===== src/rtl/uart_pkg.sv =====
// Shared definitions for the UART receive-side blocks: defaults, drain FSM
// encoding, error counter indices and a constant-safe log2 helper.
package uart_pkg;

  localparam int UART_DATA_LEN = 8;

  localparam logic [1:0] ST_IDLE     = 2'd0;
  localparam logic [1:0] ST_CAPTURE  = 2'd1;
  localparam logic [1:0] ST_ACK      = 2'd2;
  localparam logic [1:0] ST_WAIT_CLR = 2'd3;

  typedef enum logic [1:0] {
    IDLE     = ST_IDLE,
    CAPTURE  = ST_CAPTURE,
    ACK      = ST_ACK,
    WAIT_CLR = ST_WAIT_CLR
  } drain_state_e;

  localparam int CNT_PAR = 0;
  localparam int CNT_OVW = 1;
  localparam int CNT_OVF = 2;
  localparam int CNT_NUM = 3;

  function automatic int clog2(input int value);
    int r;
    r = 0;
    for (int v = value - 1; v > 0; v = v >> 1) r++;
    return r;
  endfunction

endpackage


===== src/rtl/uart_byte_fifo.sv =====
// Synchronous FIFO with extra-MSB pointers; head word is read combinationally
// and forced to zero while empty so the output is defined after reset.
module uart_byte_fifo
  import uart_pkg::*;
#(
  parameter int WIDTH = 9,
  parameter int DEPTH = 16
) (
  input  logic                   clk,
  input  logic                   rst,
  input  logic                   wr_en_i,
  input  logic [WIDTH-1:0]       wr_data_i,
  input  logic                   rd_en_i,
  output logic [WIDTH-1:0]       rd_data_o,
  output logic                   valid_o,
  output logic                   full_o,
  output logic [clog2(DEPTH):0]  level_o
);

  localparam int AW = clog2(DEPTH);

  logic [WIDTH-1:0] mem_q [DEPTH];
  logic [AW:0]      wr_ptr_q, wr_ptr_d;
  logic [AW:0]      rd_ptr_q, rd_ptr_d;
  logic             full_q, full_d;
  logic             empty_q, empty_d;
  logic             wr_fire, rd_fire;

  // Flags are registered, so a write while full is rejected even if a pop
  // frees a slot in the same cycle.
  assign wr_fire = wr_en_i & ~full_q;
  assign rd_fire = rd_en_i & ~empty_q;

  always_comb begin
    wr_ptr_d = wr_ptr_q + (AW + 1)'(wr_fire);
    rd_ptr_d = rd_ptr_q + (AW + 1)'(rd_fire);
    full_d   = (wr_ptr_d[AW] != rd_ptr_d[AW]) && (wr_ptr_d[AW-1:0] == rd_ptr_d[AW-1:0]);
    empty_d  = (wr_ptr_d == rd_ptr_d);
  end

  always_ff @(posedge clk) begin
    if (rst) begin
      wr_ptr_q <= '0;
      rd_ptr_q <= '0;
      full_q   <= 1'b0;
      empty_q  <= 1'b1;
    end else begin
      wr_ptr_q <= wr_ptr_d;
      rd_ptr_q <= rd_ptr_d;
      full_q   <= full_d;
      empty_q  <= empty_d;
    end
  end

  always_ff @(posedge clk) begin
    if (wr_fire) mem_q[wr_ptr_q[AW-1:0]] <= wr_data_i;
  end

  assign rd_data_o = empty_q ? '0 : mem_q[rd_ptr_q[AW-1:0]];
  assign valid_o   = ~empty_q;
  assign full_o    = full_q;
  assign level_o   = wr_ptr_q - rd_ptr_q;

endmodule


===== src/rtl/uart_rx_drain.sv =====
// Drains bytes from uart_rx into a FIFO via a capture/ack handshake, keeping
// saturating error counters and a sticky flag for a receiver that never clears.
module uart_rx_drain
  import uart_pkg::*;
#(
  parameter int DATA_LEN    = UART_DATA_LEN,
  parameter int FIFO_DEPTH  = 16,
  parameter int DROP_BAD    = 1,
  parameter int ACK_TIMEOUT = 15,
  parameter int CNT_W       = 8
) (
  input  logic                        clk,
  input  logic                        rst,
  input  logic                        enable,
  input  logic                        clr_cnt,
  input  logic [DATA_LEN-1:0]         rx_data,
  input  logic                        rx_ready,
  input  logic                        rx_overwritten,
  input  logic                        rx_parity_err,
  output logic                        rx_read,
  output logic [DATA_LEN-1:0]         m_data,
  output logic                        m_err,
  output logic                        m_valid,
  input  logic                        m_ready,
  output logic [clog2(FIFO_DEPTH):0]  fifo_level,
  output logic [CNT_W-1:0]            par_cnt,
  output logic [CNT_W-1:0]            ovw_cnt,
  output logic [CNT_W-1:0]            ovf_cnt,
  output logic                        stuck
);

  localparam int TMR_W = (clog2(ACK_TIMEOUT + 1) < 1) ? 1 : clog2(ACK_TIMEOUT + 1);

  drain_state_e         state_q, state_d;
  logic [TMR_W-1:0]     timer_q, timer_d;
  logic                 stuck_q, stuck_d;
  logic [CNT_NUM-1:0]   inc;
  logic [CNT_W-1:0]     cnt_q [CNT_NUM];
  logic                 store;
  logic                 fifo_wr;
  logic                 fifo_full;

  always_comb begin
    state_d = state_q;
    timer_d = timer_q;
    stuck_d = stuck_q;
    inc     = '0;
    store   = 1'b0;
    fifo_wr = 1'b0;
    case (state_q)
      IDLE: begin
        if (enable && rx_ready) state_d = CAPTURE;
      end
      CAPTURE: begin
        inc[CNT_OVW] = rx_overwritten;
        if (rx_parity_err) begin
          inc[CNT_PAR] = 1'b1;
          store        = (DROP_BAD == 0);
        end else begin
          store = 1'b1;
        end
        if (store) begin
          if (fifo_full) inc[CNT_OVF] = 1'b1;
          else           fifo_wr      = 1'b1;
        end
        state_d = ACK;
      end
      ACK: begin
        timer_d = '0;
        state_d = WAIT_CLR;
      end
      WAIT_CLR: begin
        if (!rx_ready) begin
          state_d = IDLE;
        end else if (timer_q == TMR_W'(ACK_TIMEOUT - 1)) begin
          // Give up on this handshake; a re-capture of the same byte is tolerated.
          stuck_d = 1'b1;
          state_d = IDLE;
        end else begin
          timer_d = timer_q + 1'b1;
        end
      end
      default: state_d = IDLE;
    endcase
    if (clr_cnt) stuck_d = 1'b0;
  end

  always_ff @(posedge clk) begin
    if (rst) begin
      state_q <= IDLE;
      timer_q <= '0;
      stuck_q <= 1'b0;
    end else begin
      state_q <= state_d;
      timer_q <= timer_d;
      stuck_q <= stuck_d;
    end
  end

  for (genvar gi = 0; gi < CNT_NUM; gi++) begin : g_cnt
    always_ff @(posedge clk) begin
      if (rst || clr_cnt) begin
        cnt_q[gi] <= '0;
      end else if (inc[gi] && (cnt_q[gi] != {CNT_W{1'b1}})) begin
        cnt_q[gi] <= cnt_q[gi] + 1'b1;
      end
    end
  end

  uart_byte_fifo #(
    .WIDTH(DATA_LEN + 1),
    .DEPTH(FIFO_DEPTH)
  ) u_fifo (
    .clk       (clk),
    .rst       (rst),
    .wr_en_i   (fifo_wr),
    .wr_data_i ({rx_parity_err, rx_data}),
    .rd_en_i   (m_ready),
    .rd_data_o ({m_err, m_data}),
    .valid_o   (m_valid),
    .full_o    (fifo_full),
    .level_o   (fifo_level)
  );

  assign rx_read = (state_q == ACK);
  assign par_cnt = cnt_q[CNT_PAR];
  assign ovw_cnt = cnt_q[CNT_OVW];
  assign ovf_cnt = cnt_q[CNT_OVF];
  assign stuck   = stuck_q;

endmodule


===== config.mk =====
export PLATFORM = asap7
export DESIGN_NAME = uart_rx_drain
export DESIGN_NICKNAME = d
export VERILOG_FILES = /design/src/rtl/uart_pkg.sv /design/src/rtl/uart_byte_fifo.sv /design/src/rtl/uart_rx_drain.sv
export SDC_FILE = /design/constraint.sdc
export NUM_CORES = 1
export LEC_CHECK = 0
export ABC_CLOCK_PERIOD_IN_PS = 506
export BUFFER_PORTS_ARGS = -buffer_cell BUFx3_ASAP7_75t_R
export CAP_MARGIN = 20
export CORE_MARGIN = 0.5
export CORE_UTILIZATION = 40
export CORNER = TC
export DETAILED_ROUTE_END_ITERATION = 16
export PLACE_DENSITY_LB_ADDON = 0.05
export SKIP_LAST_GASP = 1
export SLEW_MARGIN = 5
export SYNTH_ARGS = -nofsm -noshare
export SYNTH_HDL_FRONTEND = slang
export SYNTH_HIERARCHICAL = 1
export SYNTH_MINIMUM_KEEP_SIZE = 0
export SYNTH_SLANG_ARGS = --single-unit
export TNS_END_PERCENT = 1

===== constraint.sdc =====
# times in ps, capacitances in fF
create_clock -name clk -period 506 [get_ports clk]
set_clock_uncertainty 10 [all_clocks]
set_input_delay 101.2 -clock clk [delete_from_list [all_inputs] [get_ports clk]]
set_output_delay 101.2 -clock clk [all_outputs]
set_load 1 [all_outputs]

Word level (Yosys, flattened, before mapping)
Memory sizes are Yosys's and may differ from the RTL's. A register that Yosys moved wholly into a read port is not among the register bits. Index checks and enable logic that the tools add are counted. Widths: inputs -> output; s select.

Bitwise operators: 7. Eq/ne operators: 14. Multiplexer cells: 34. Reduce and logical (&&, ||, !) cells: 12. $add $sub $neg: 7.

Operators by type and width (count): $add 8x1->8 const B (3); $mux 8 (3); $ne 8x8->1 const B (3); $mux 1 (21); $mux 4 (3); $add 5x1->5 (2); $mux 9 (1); $pmux 2 s4 (1); $pmux 4 s2 (1); $mux 2 (3); $ne 2x2->1 const B (3); $reduce_and 3->1 (2); $eq 5x5->1 (1); $logic_and 1x1->1 (5); $sub 5x5->5 (1); $add 4x1->4 const B (1); $eq 2x2->1 const B (2); $eq 4x4->1 (1); $eq 4x4->1 const B (1); $mux 3 (1); $ne 3x3->1 const B (1); $or 1x1->1 (3); $and 1x1->1 (2); $eq 2x1->1 const B (1); 7 further kinds (8).

Memories kept: 2. Output and inout bits: 41. Bits of input ports: 16. Memory bits (writable): 168. Word-level logic and storage cells: 83. Register bits: 19.

Memories: u_fifo.mem_q (words 16, bits a word 9, read ports 1, clocked after Yosys merged registers in 1, write ports 1, RTL line uart_byte_fifo.sv:22) `logic [WIDTH-1:0] mem_q [DEPTH];`; cnt_q (words 3, bits a word 8, read ports 3, clocked after Yosys merged registers in 0, write ports 3, RTL line uart_rx_drain.sv:38) `logic [CNT_W-1:0] cnt_q [CNT_NUM];`.

Logic depth before layout (Yosys ltp)
Gate-level depths: netlist of the first run.

Depth in word-level cells: 9. Gate-level depth with buffers: 12. Mapped depth without buffers: 9.

Hierarchy
Netlist of the first run, hierarchy kept.

By module, submodules not included: uart_byte_fifo (cells each 849, instances 1, sequential area each 45.490 sq um, area each 109.306 sq um); uart_rx_drain (cells each 195, instances 1, sequential area each 9.040 sq um, area each 23.897 sq um).

Least setup slack after synthesis of the first run
OpenSTA, ideal clock, no wires.

Path kind: register -> output. From: reg u_fifo.rd_ptr_q[0]. To: out fifo_level[4]. Data required time: 394.8 ps. Cell stages (with the launch flop): 11. Data arrival time: 298.3 ps. Path slack: 96.5 ps. Buffers on the path: 3. Cells stage by stage: DFFHQNx1 > BUFx12f > INVx4 > BUFx6f > BUFx3 > AND2x2 > FAx1 > FAx1 > INVx1 > FAx1 > XNOR2x2.

Cells in the longest elaborated chain, start to end: 1.

Ends and longest elaborated chain: start, declared (RTL line uart_byte_fifo.sv:24) `logic [AW:0] rd_ptr_q, rd_ptr_d;`; start signal, assigned (RTL line uart_byte_fifo.sv:49) `rd_ptr_q <= rd_ptr_d;`; $sub 5x5->5 (RTL line uart_byte_fifo.sv:62) `assign level_o = wr_ptr_q - rd_ptr_q;`; end, declared (RTL line uart_rx_drain.sv:25) `output logic [clog2(FIFO_DEPTH):0] fifo_level,`.

No other way between the ends.

==> metrics.txt, run 1 <==
status=complete, no violations; vias per cell=7.13; hold_ws=between 30 and 40 ps; Die Ht=19.2 um; clock buffer depth=2; worst min-delay path category=input pin to flip-flop; Rows=67; number of max-cap violations=0; Critical Path Source Type=flip-flop; final-report hold violation count=0; post-route clock period utilization=99.9%; layout cell share with drive strength beyond 1=between 30% and 40%; grt total ovfl=0; kind of critical path=flip-flop to output pin; Final Util=43.6%; fmax=around 2.0 GHz; dpl cell area=137 um^2; GPL Wtd Cong=0.543; H-tree depth=4; PD cells=6860 nW/um^2; wl on M2=about 1200 um; count of buffers from port buffering=56; first drt pass iteration count=4; ANT nets after route=0; Die W=just under 20 um; largest net degree at the start of global routing=just over 40; CP Max Fanout=40; largest family of logic cells by synthesized area=simple AND/OR/NAND/NOR gates; initial drt markers=173; Simple-Gate Fraction of Synth Area=24.8%; post-synthesis adder-cell area fraction=less than 1%; Mapped Cells=~1,000; CTS tree=done; Slew @ Worst Pin=186 ps; Residual DRC=0; area growth from synthesis to final layout=7.67%; post-synthesis compound-gate area fraction=a little under a quarter; required time worst endpoint=395 ps; Final Setup Violations=0; vias in the first global route=roughly 8,300; DR WL M4=about 120 um; Rel. slew slack=42.0%; Post-CTS Hold Buffers=0; Total GRT Usage=roughly a tenth; Routed WL per cell=roughly 2.3 um; flops & latches, synth=about 190; syn avg cell area=0.128 um^2; clock slew at reported path FFs=17 ps; core box area=329 um^2; final instance area=between 100 and 150 um^2; Syn Nets=about 1,100; first-pass GRT wire length=~4400 um; LEAKAGE=roughly 150 nW; Crit. End Element=output pin; Die ar.=approximately 370 um^2; Tmin final=505 ps; number of nets in the layout=around 1,100; Peak VDD IR=between 2 and 2.5 mV; Vias=about 8,700; dpl hpwl=approximately 1900 um; n_diodes=0; max-slew violations=0; worst skew pair latency=roughly 86 ps; Initial Util=40.5%; Distinct cells, synth=45; clk sink count=between 150 and 200; crit path DAT=394 ps; RSZ-0062 raised after global routing=yes; sequential fraction of the synthesis area=40.9%; wirelength, routed=~2800 um; area share of xor/xnor cells in the synthesized design=approximately 2.3%; CTS Buf Count=17; M3 wire length=1410 um; yosys warns=33; Clock Tree Root=BUFx4; Syn Std Cell Area=roughly 130 um^2; # IOs=57
[flip-flops by register name (all words and copies together), names as in the netlist]
| register | cells |
|---|---|
| timer_q | 4 |
| state_q | 2 |
| u_fifo/full_o | 1 |
| u_fifo/rd_ptr_q | 5 |
| u_fifo/mem_q | 144 |
| u_fifo/empty_q | 1 |
| cnt_q | 24 |
| u_fifo/wr_ptr_q | 5 |
| stuck | 1 |
[final timing paths]
| check | start | end | slack [ps] | depth (start not counted) |
|---|---|---|---|---|
| setup reg to reg | state_q[1] | u_fifo/full_o | 94 | 10 |
| hold / removal | rst | u_fifo/wr_ptr_q[2] | 36 | 2 |
| setup / recovery | u_fifo/rd_ptr_q[0] | m_err | 0.6 | 8 |
| hold reg to reg | stuck | stuck | 43 | 1 |
[Yosys cell counts, drive strengths merged]
cell    count  area [um^2]
AND2       61         5.69
OR3         9        0.787
OA211      64         7.46
INV       103         4.69
OA33        3        0.437
AND4       22         2.26
AO211       1        0.233
DFFHQN    187         54.5
AND5        3        0.525
FA          3        0.612
AND3       28         2.46
OR5        12         1.40
OAI21       3        0.350
AO221       3        0.467
AO32        3        0.365
OA22        3        0.437
NOR3        1        0.160
AO21      154         13.5
OR4        16         1.63
NOR2       93         8.19
AOI21       8        0.933
AO31        1        0.233
XNOR2      12         1.95
AOI211      1        0.175
BUF        71         6.63
OR2        21         1.84
OA21       59         6.02
NAND2      92         8.11
XOR2        7         1.12
[cell usage in the layout (no fill, tap or decap), types with 21 or more instances in the layout]
cell / n
DFFHQNx1: 186
AO21x1: 153
NOR2x1: 92
INVx1: 91
NAND2x1: 86
BUFx3: 68
OA211x2: 64
OA21x2: 59
AND2x2: 54
AND3x1: 27
AND4x1: 21
OR2x2: 21
[timing repair]
item / in CTS / in global routing
setup buffers: 7 / 0
gates cloned: 1 / 0
resized for setup: 6 / 16
pin swaps: 3 / 8
setup endpoints to repair: 11 / 11
endpoints found under the hold margin: 0 / 0
[through the flow]
| step | std cells | worst slack (ps) | total power, mW | TNS (ps) |
|---|---|---|---|---|
| after floorplan | 1044 | 96.5 | 0.625 | 0 |
| after global placement | 1178 | 43.5 | 0.648 | 0 |
| after detailed placement | 1178 | 41.8 | 0.648 | 0 |
| after CTS | 1218 | -5.16 | 0.991 | -21.7 |
| after global routing | 1217 | -12.2 | 1.01 | -91.6 |
| final | 1217 | 0.553 | 0.984 | 0 |
[per-layer routing]
metal  GRT usage (%)  up-vias  part of all wire (%)
M7                 0        -                     0
M5              1.76        0                   1.2
M3              19.7      275                    50
M2              22.3     4799                    44
M1                 -     3566                     -
M4              2.43       40                   4.4
M6                 0        0                     0
[critical path, stage by stage (launching register included)]
cell      delay [ps]
DFFHQNx3          82
BUFx10            42
NAND2x2           22
OA211x2           28
INVx1              7
OA211x2           35
OR5x1             50
INVx2             11
BUFx3             17
[cell type report]
type,count,area (um^2)
clock buffer,32,5.03
fill,1731,186
inverter,103,4.77
multi-input combinational,683,67.7
sequential,187,54.6
tap,134,3.91
timing repair buffer,77,7.38
timing repair inverter,1,0.0875
[cell families (layout without fill, tap and decap cells)]
logic type | count (synthesis) | count (layout)
adders and majority gates | 3 | 3
AOI/OAI and AO/OA | 303 | 303
xor gates and xnor gates | 19 | 19
and+or+nand+nor | 358 | 358
buffers and inverters | 174 | 213
DFF | 187 | 187
[report_power, final]
part | switching [mW] | total (mW) | internal (mW)
clock | 0.153 | 0.346 | 0.192
combinational | 0.0671 | 0.147 | 0.0800
sequential | 0.0179 | 0.491 | 0.473
Note: power is estimated with default switching activity, not from simulation.
==> inputs of run 2 (changes only) <==
--- a/config.mk
+++ b/config.mk
@@ -13,7 +13,6 @@
 export CORNER = TC
 export DETAILED_ROUTE_END_ITERATION = 16
 export PLACE_DENSITY_LB_ADDON = 0.05
-export SKIP_LAST_GASP = 1
 export SLEW_MARGIN = 5
 export SYNTH_ARGS = -nofsm -noshare
 export SYNTH_HDL_FRONTEND = slang
==> constraint.sdc (replaced) <==
# times in ps, capacitances in fF
create_clock -name clk -period 506 [get_ports clk]
set_clock_uncertainty 10 [all_clocks]
set_input_delay 0 -clock clk [delete_from_list [all_inputs] [get_ports clk]]
set_output_delay 0 -clock clk [all_outputs]
set_load 1 [all_outputs]
==> run 2 against run 1 <==
Effect of this change: critical path depth unchanged; register-to-register slack got worse by 19 ps; final cell count up 4.3%; critical endpoint is now m_data[5]; highest routed layer unchanged; flip-flop and latch count unchanged; largest power group unchanged.
==> metrics.txt, run 2 (synthesis gave the netlist of run 1 again) <==
clock network fraction of design power=37.9% (+2.8 points); CTS tree=done; crit-path cells=BUFx3 > AND2x4 > AO21x1 > OR2x2 > OA211x2 > OR5x1 > INVx2 > BUFx3; # IOs=57 (unchanged); reg-to-reg slack, setup=75 ps (-19 ps); layout cell share with drive strength beyond 1=36.4% (+2.5 points); crit path DAT=459 ps (+65 ps); clock buffer depth=2 (unchanged); worst skew pair latency=88 ps (+2 ps); core box area=329 um^2 (unchanged); vias per cell=7.03 (-1.4%); ANT nets after route=0 (unchanged); LEAKAGE=152 nW (+1.1%); GPL Wtd Cong=0.528 (-2.8%); n_diodes=0 (unchanged); Die W=19.2 um (unchanged); # fillers=1,730 (-0.058%); post-route clock period utilization=92.7% (-7.2 points); count of buffers from port buffering=56 (unchanged); CP most frequent cell=BUFx3; CP top delay family=simple AND/OR/NAND/NOR gates; vias in the first global route=8,159 (-1.4%); max FFs per register=144 (unchanged); required time worst endpoint=496 ps (+101 ps); Die ar.=370 um^2 (unchanged); first drt pass iteration count=5 (+1); CTS Buf Count=17 (unchanged); dpl hpwl=1830 um (-2.9%); Routed WL per cell=2.21 um (-4.6%); Vias=8,922 (+2.8%); Crit. End Element=output pin; kind of critical path=flip-flop to output pin; CP Max Fanout=56 (+40%); initial drt markers=184 (+6.4%); sequential share of power=47.5% (-2.4 points); switching share of power=24.5% (+0.29 points); fmax=2.13 GHz (+7.8%); clock slew at reported path FFs=19 ps (+3 ps); Critical Path Source Type=flip-flop; H-tree depth=4 (unchanged); Int Power=0.778 mW (+4.3%); crit path max-delay cell type=DFFHQNx3; status=complete, no violations; number of nets in the layout=1,141 (+4.8%); first-pass GRT wire length=4340 um (-1.0%); Total GRT Usage=9.47% (-0.059 points); worst min-delay path category=input pin to flip-flop; final-report hold violation count=0 (unchanged); number of max-cap violations=0 (unchanged); most common cell after layout, fill and taps aside=DFFHQNx1; PD cells=7020 nW/um^2 (+2.3%); Residual DRC=0 (unchanged); grt total ovfl=0 (unchanged); Setup WS pre-CTS=88.3 ps (+46.5 ps); Psw=0.253 mW (+6.0%); wirelength, routed=2810 um (-0.57%); Slew @ Worst Pin=185 ps (-0.685 ps); combinational fraction of design power=14.6% (-0.3 points); Total Power=1.03 mW (+4.7%); Clock Tree Root=BUFx4; Final Setup Violations=0 (unchanged); Rows=67 (unchanged); Post-CTS Setup Bufs=0 (-7); Initial Util=40.5% (unchanged); TNS Setup=0 ps (unchanged); combined buffer and inverter count along the critical path=3 (-1); most frequent cells in the layout=186 x DFFHQNx1, 153 x AO21x1, 92 x INVx1, 92 x NOR2x1, 91 x NAND2x1; Die Ht=19.2 um (unchanged); clk sink count=187 (unchanged); Peak VDD IR=2.64 mV (+24%); Critical Path Max Stage Delay=80 ps (about the same); Tmin final=469 ps (-36.5 ps); largest net degree at the start of global routing=58 (+41%); Rel. slew slack=42.2% (+0.21 points); max-slew violations=0 (unchanged); Setup WS post-layout=37.0 ps (+36.5 ps); area growth from synthesis to final layout=10.2%; RSZ-0062 raised after global routing=no
## run 2: power by group through the flow
| stage | Sequential, mW | Combinational, mW | Clock (mW) |
|---|---|---|---|
| after global routing | 0.490 | 0.159 | 0.409 |
| after detailed placement | 0.505 | 0.142 | 0 |
| after global placement | 0.505 | 0.141 | 0 |
| after CTS | 0.490 | 0.152 | 0.397 |
| after floorplan | 0.501 | 0.124 | 0 |
| final | 0.490 | 0.150 | 0.390 |
## run 2: per-stage QoR
stage | std cells | cell area (um^2) | hold slack, ps | util [%]
after global placement | 1171 | 136 | 24.5 | 41.4
after detailed placement | 1171 | 136 | 24.1 | 41.4
after global routing | 1269 | 147 | 0.257 | 44.6
after CTS | 1269 | 147 | 0.0734 | 44.6
after floorplan | 1044 | 133 | -1.80 | -
final | 1269 | 147 | 4.31 | 44.6
## run 2: path summary, 6_finish.rpt
check,cells after the start,endpoint,startpoint
max,8,m_data[5],u_fifo/rd_ptr_q[0]
min,5,u_fifo/mem_q[4][3],rx_data[3]
max reg2reg,8,u_fifo/mem_q[2][6],state_q[1]
min reg2reg,1,cnt_q[2][7],cnt_q[2][7]
## run 2: what timing repair did
| item | CTS | global route |
|---|---|---|
| endpoints found under the hold margin | 187 | 0 |
| hold buffers | 66 | 0 |
| gates resized for setup | 0 | 0 |
## run 2: layout make-up
class                   instances  area, um^2  area share (%)
flip-flops and latches        187        54.6            37.2
inverters                     103        4.69            3.20
repair buffers                130        10.5            7.13
well taps                     134        3.91            2.66
clock inverters                 6       0.496           0.338
clock buffers                  26        5.34            3.63
multi-input cells             683        67.3            45.9
## run 2: worst reg2reg max path, stage delays in order (launching register included)
cell	delay [ps]
DFFHQNx1	82
INVx1	45
OR4x1	46
INVx1	21
AND4x1	52
AND3x1	94
NOR2x1	31
AO21x1	26
BUFx2	19
## run 2: per-layer routing
layer	global-route usage (%)	part of all wire (%)	routed length, um
M2	22.9	45	1250
M3	19.4	50	1400
M4	2.04	4.3	120
M5	1.66	1.3	37
M6	0	0	0
M7	0	0	0
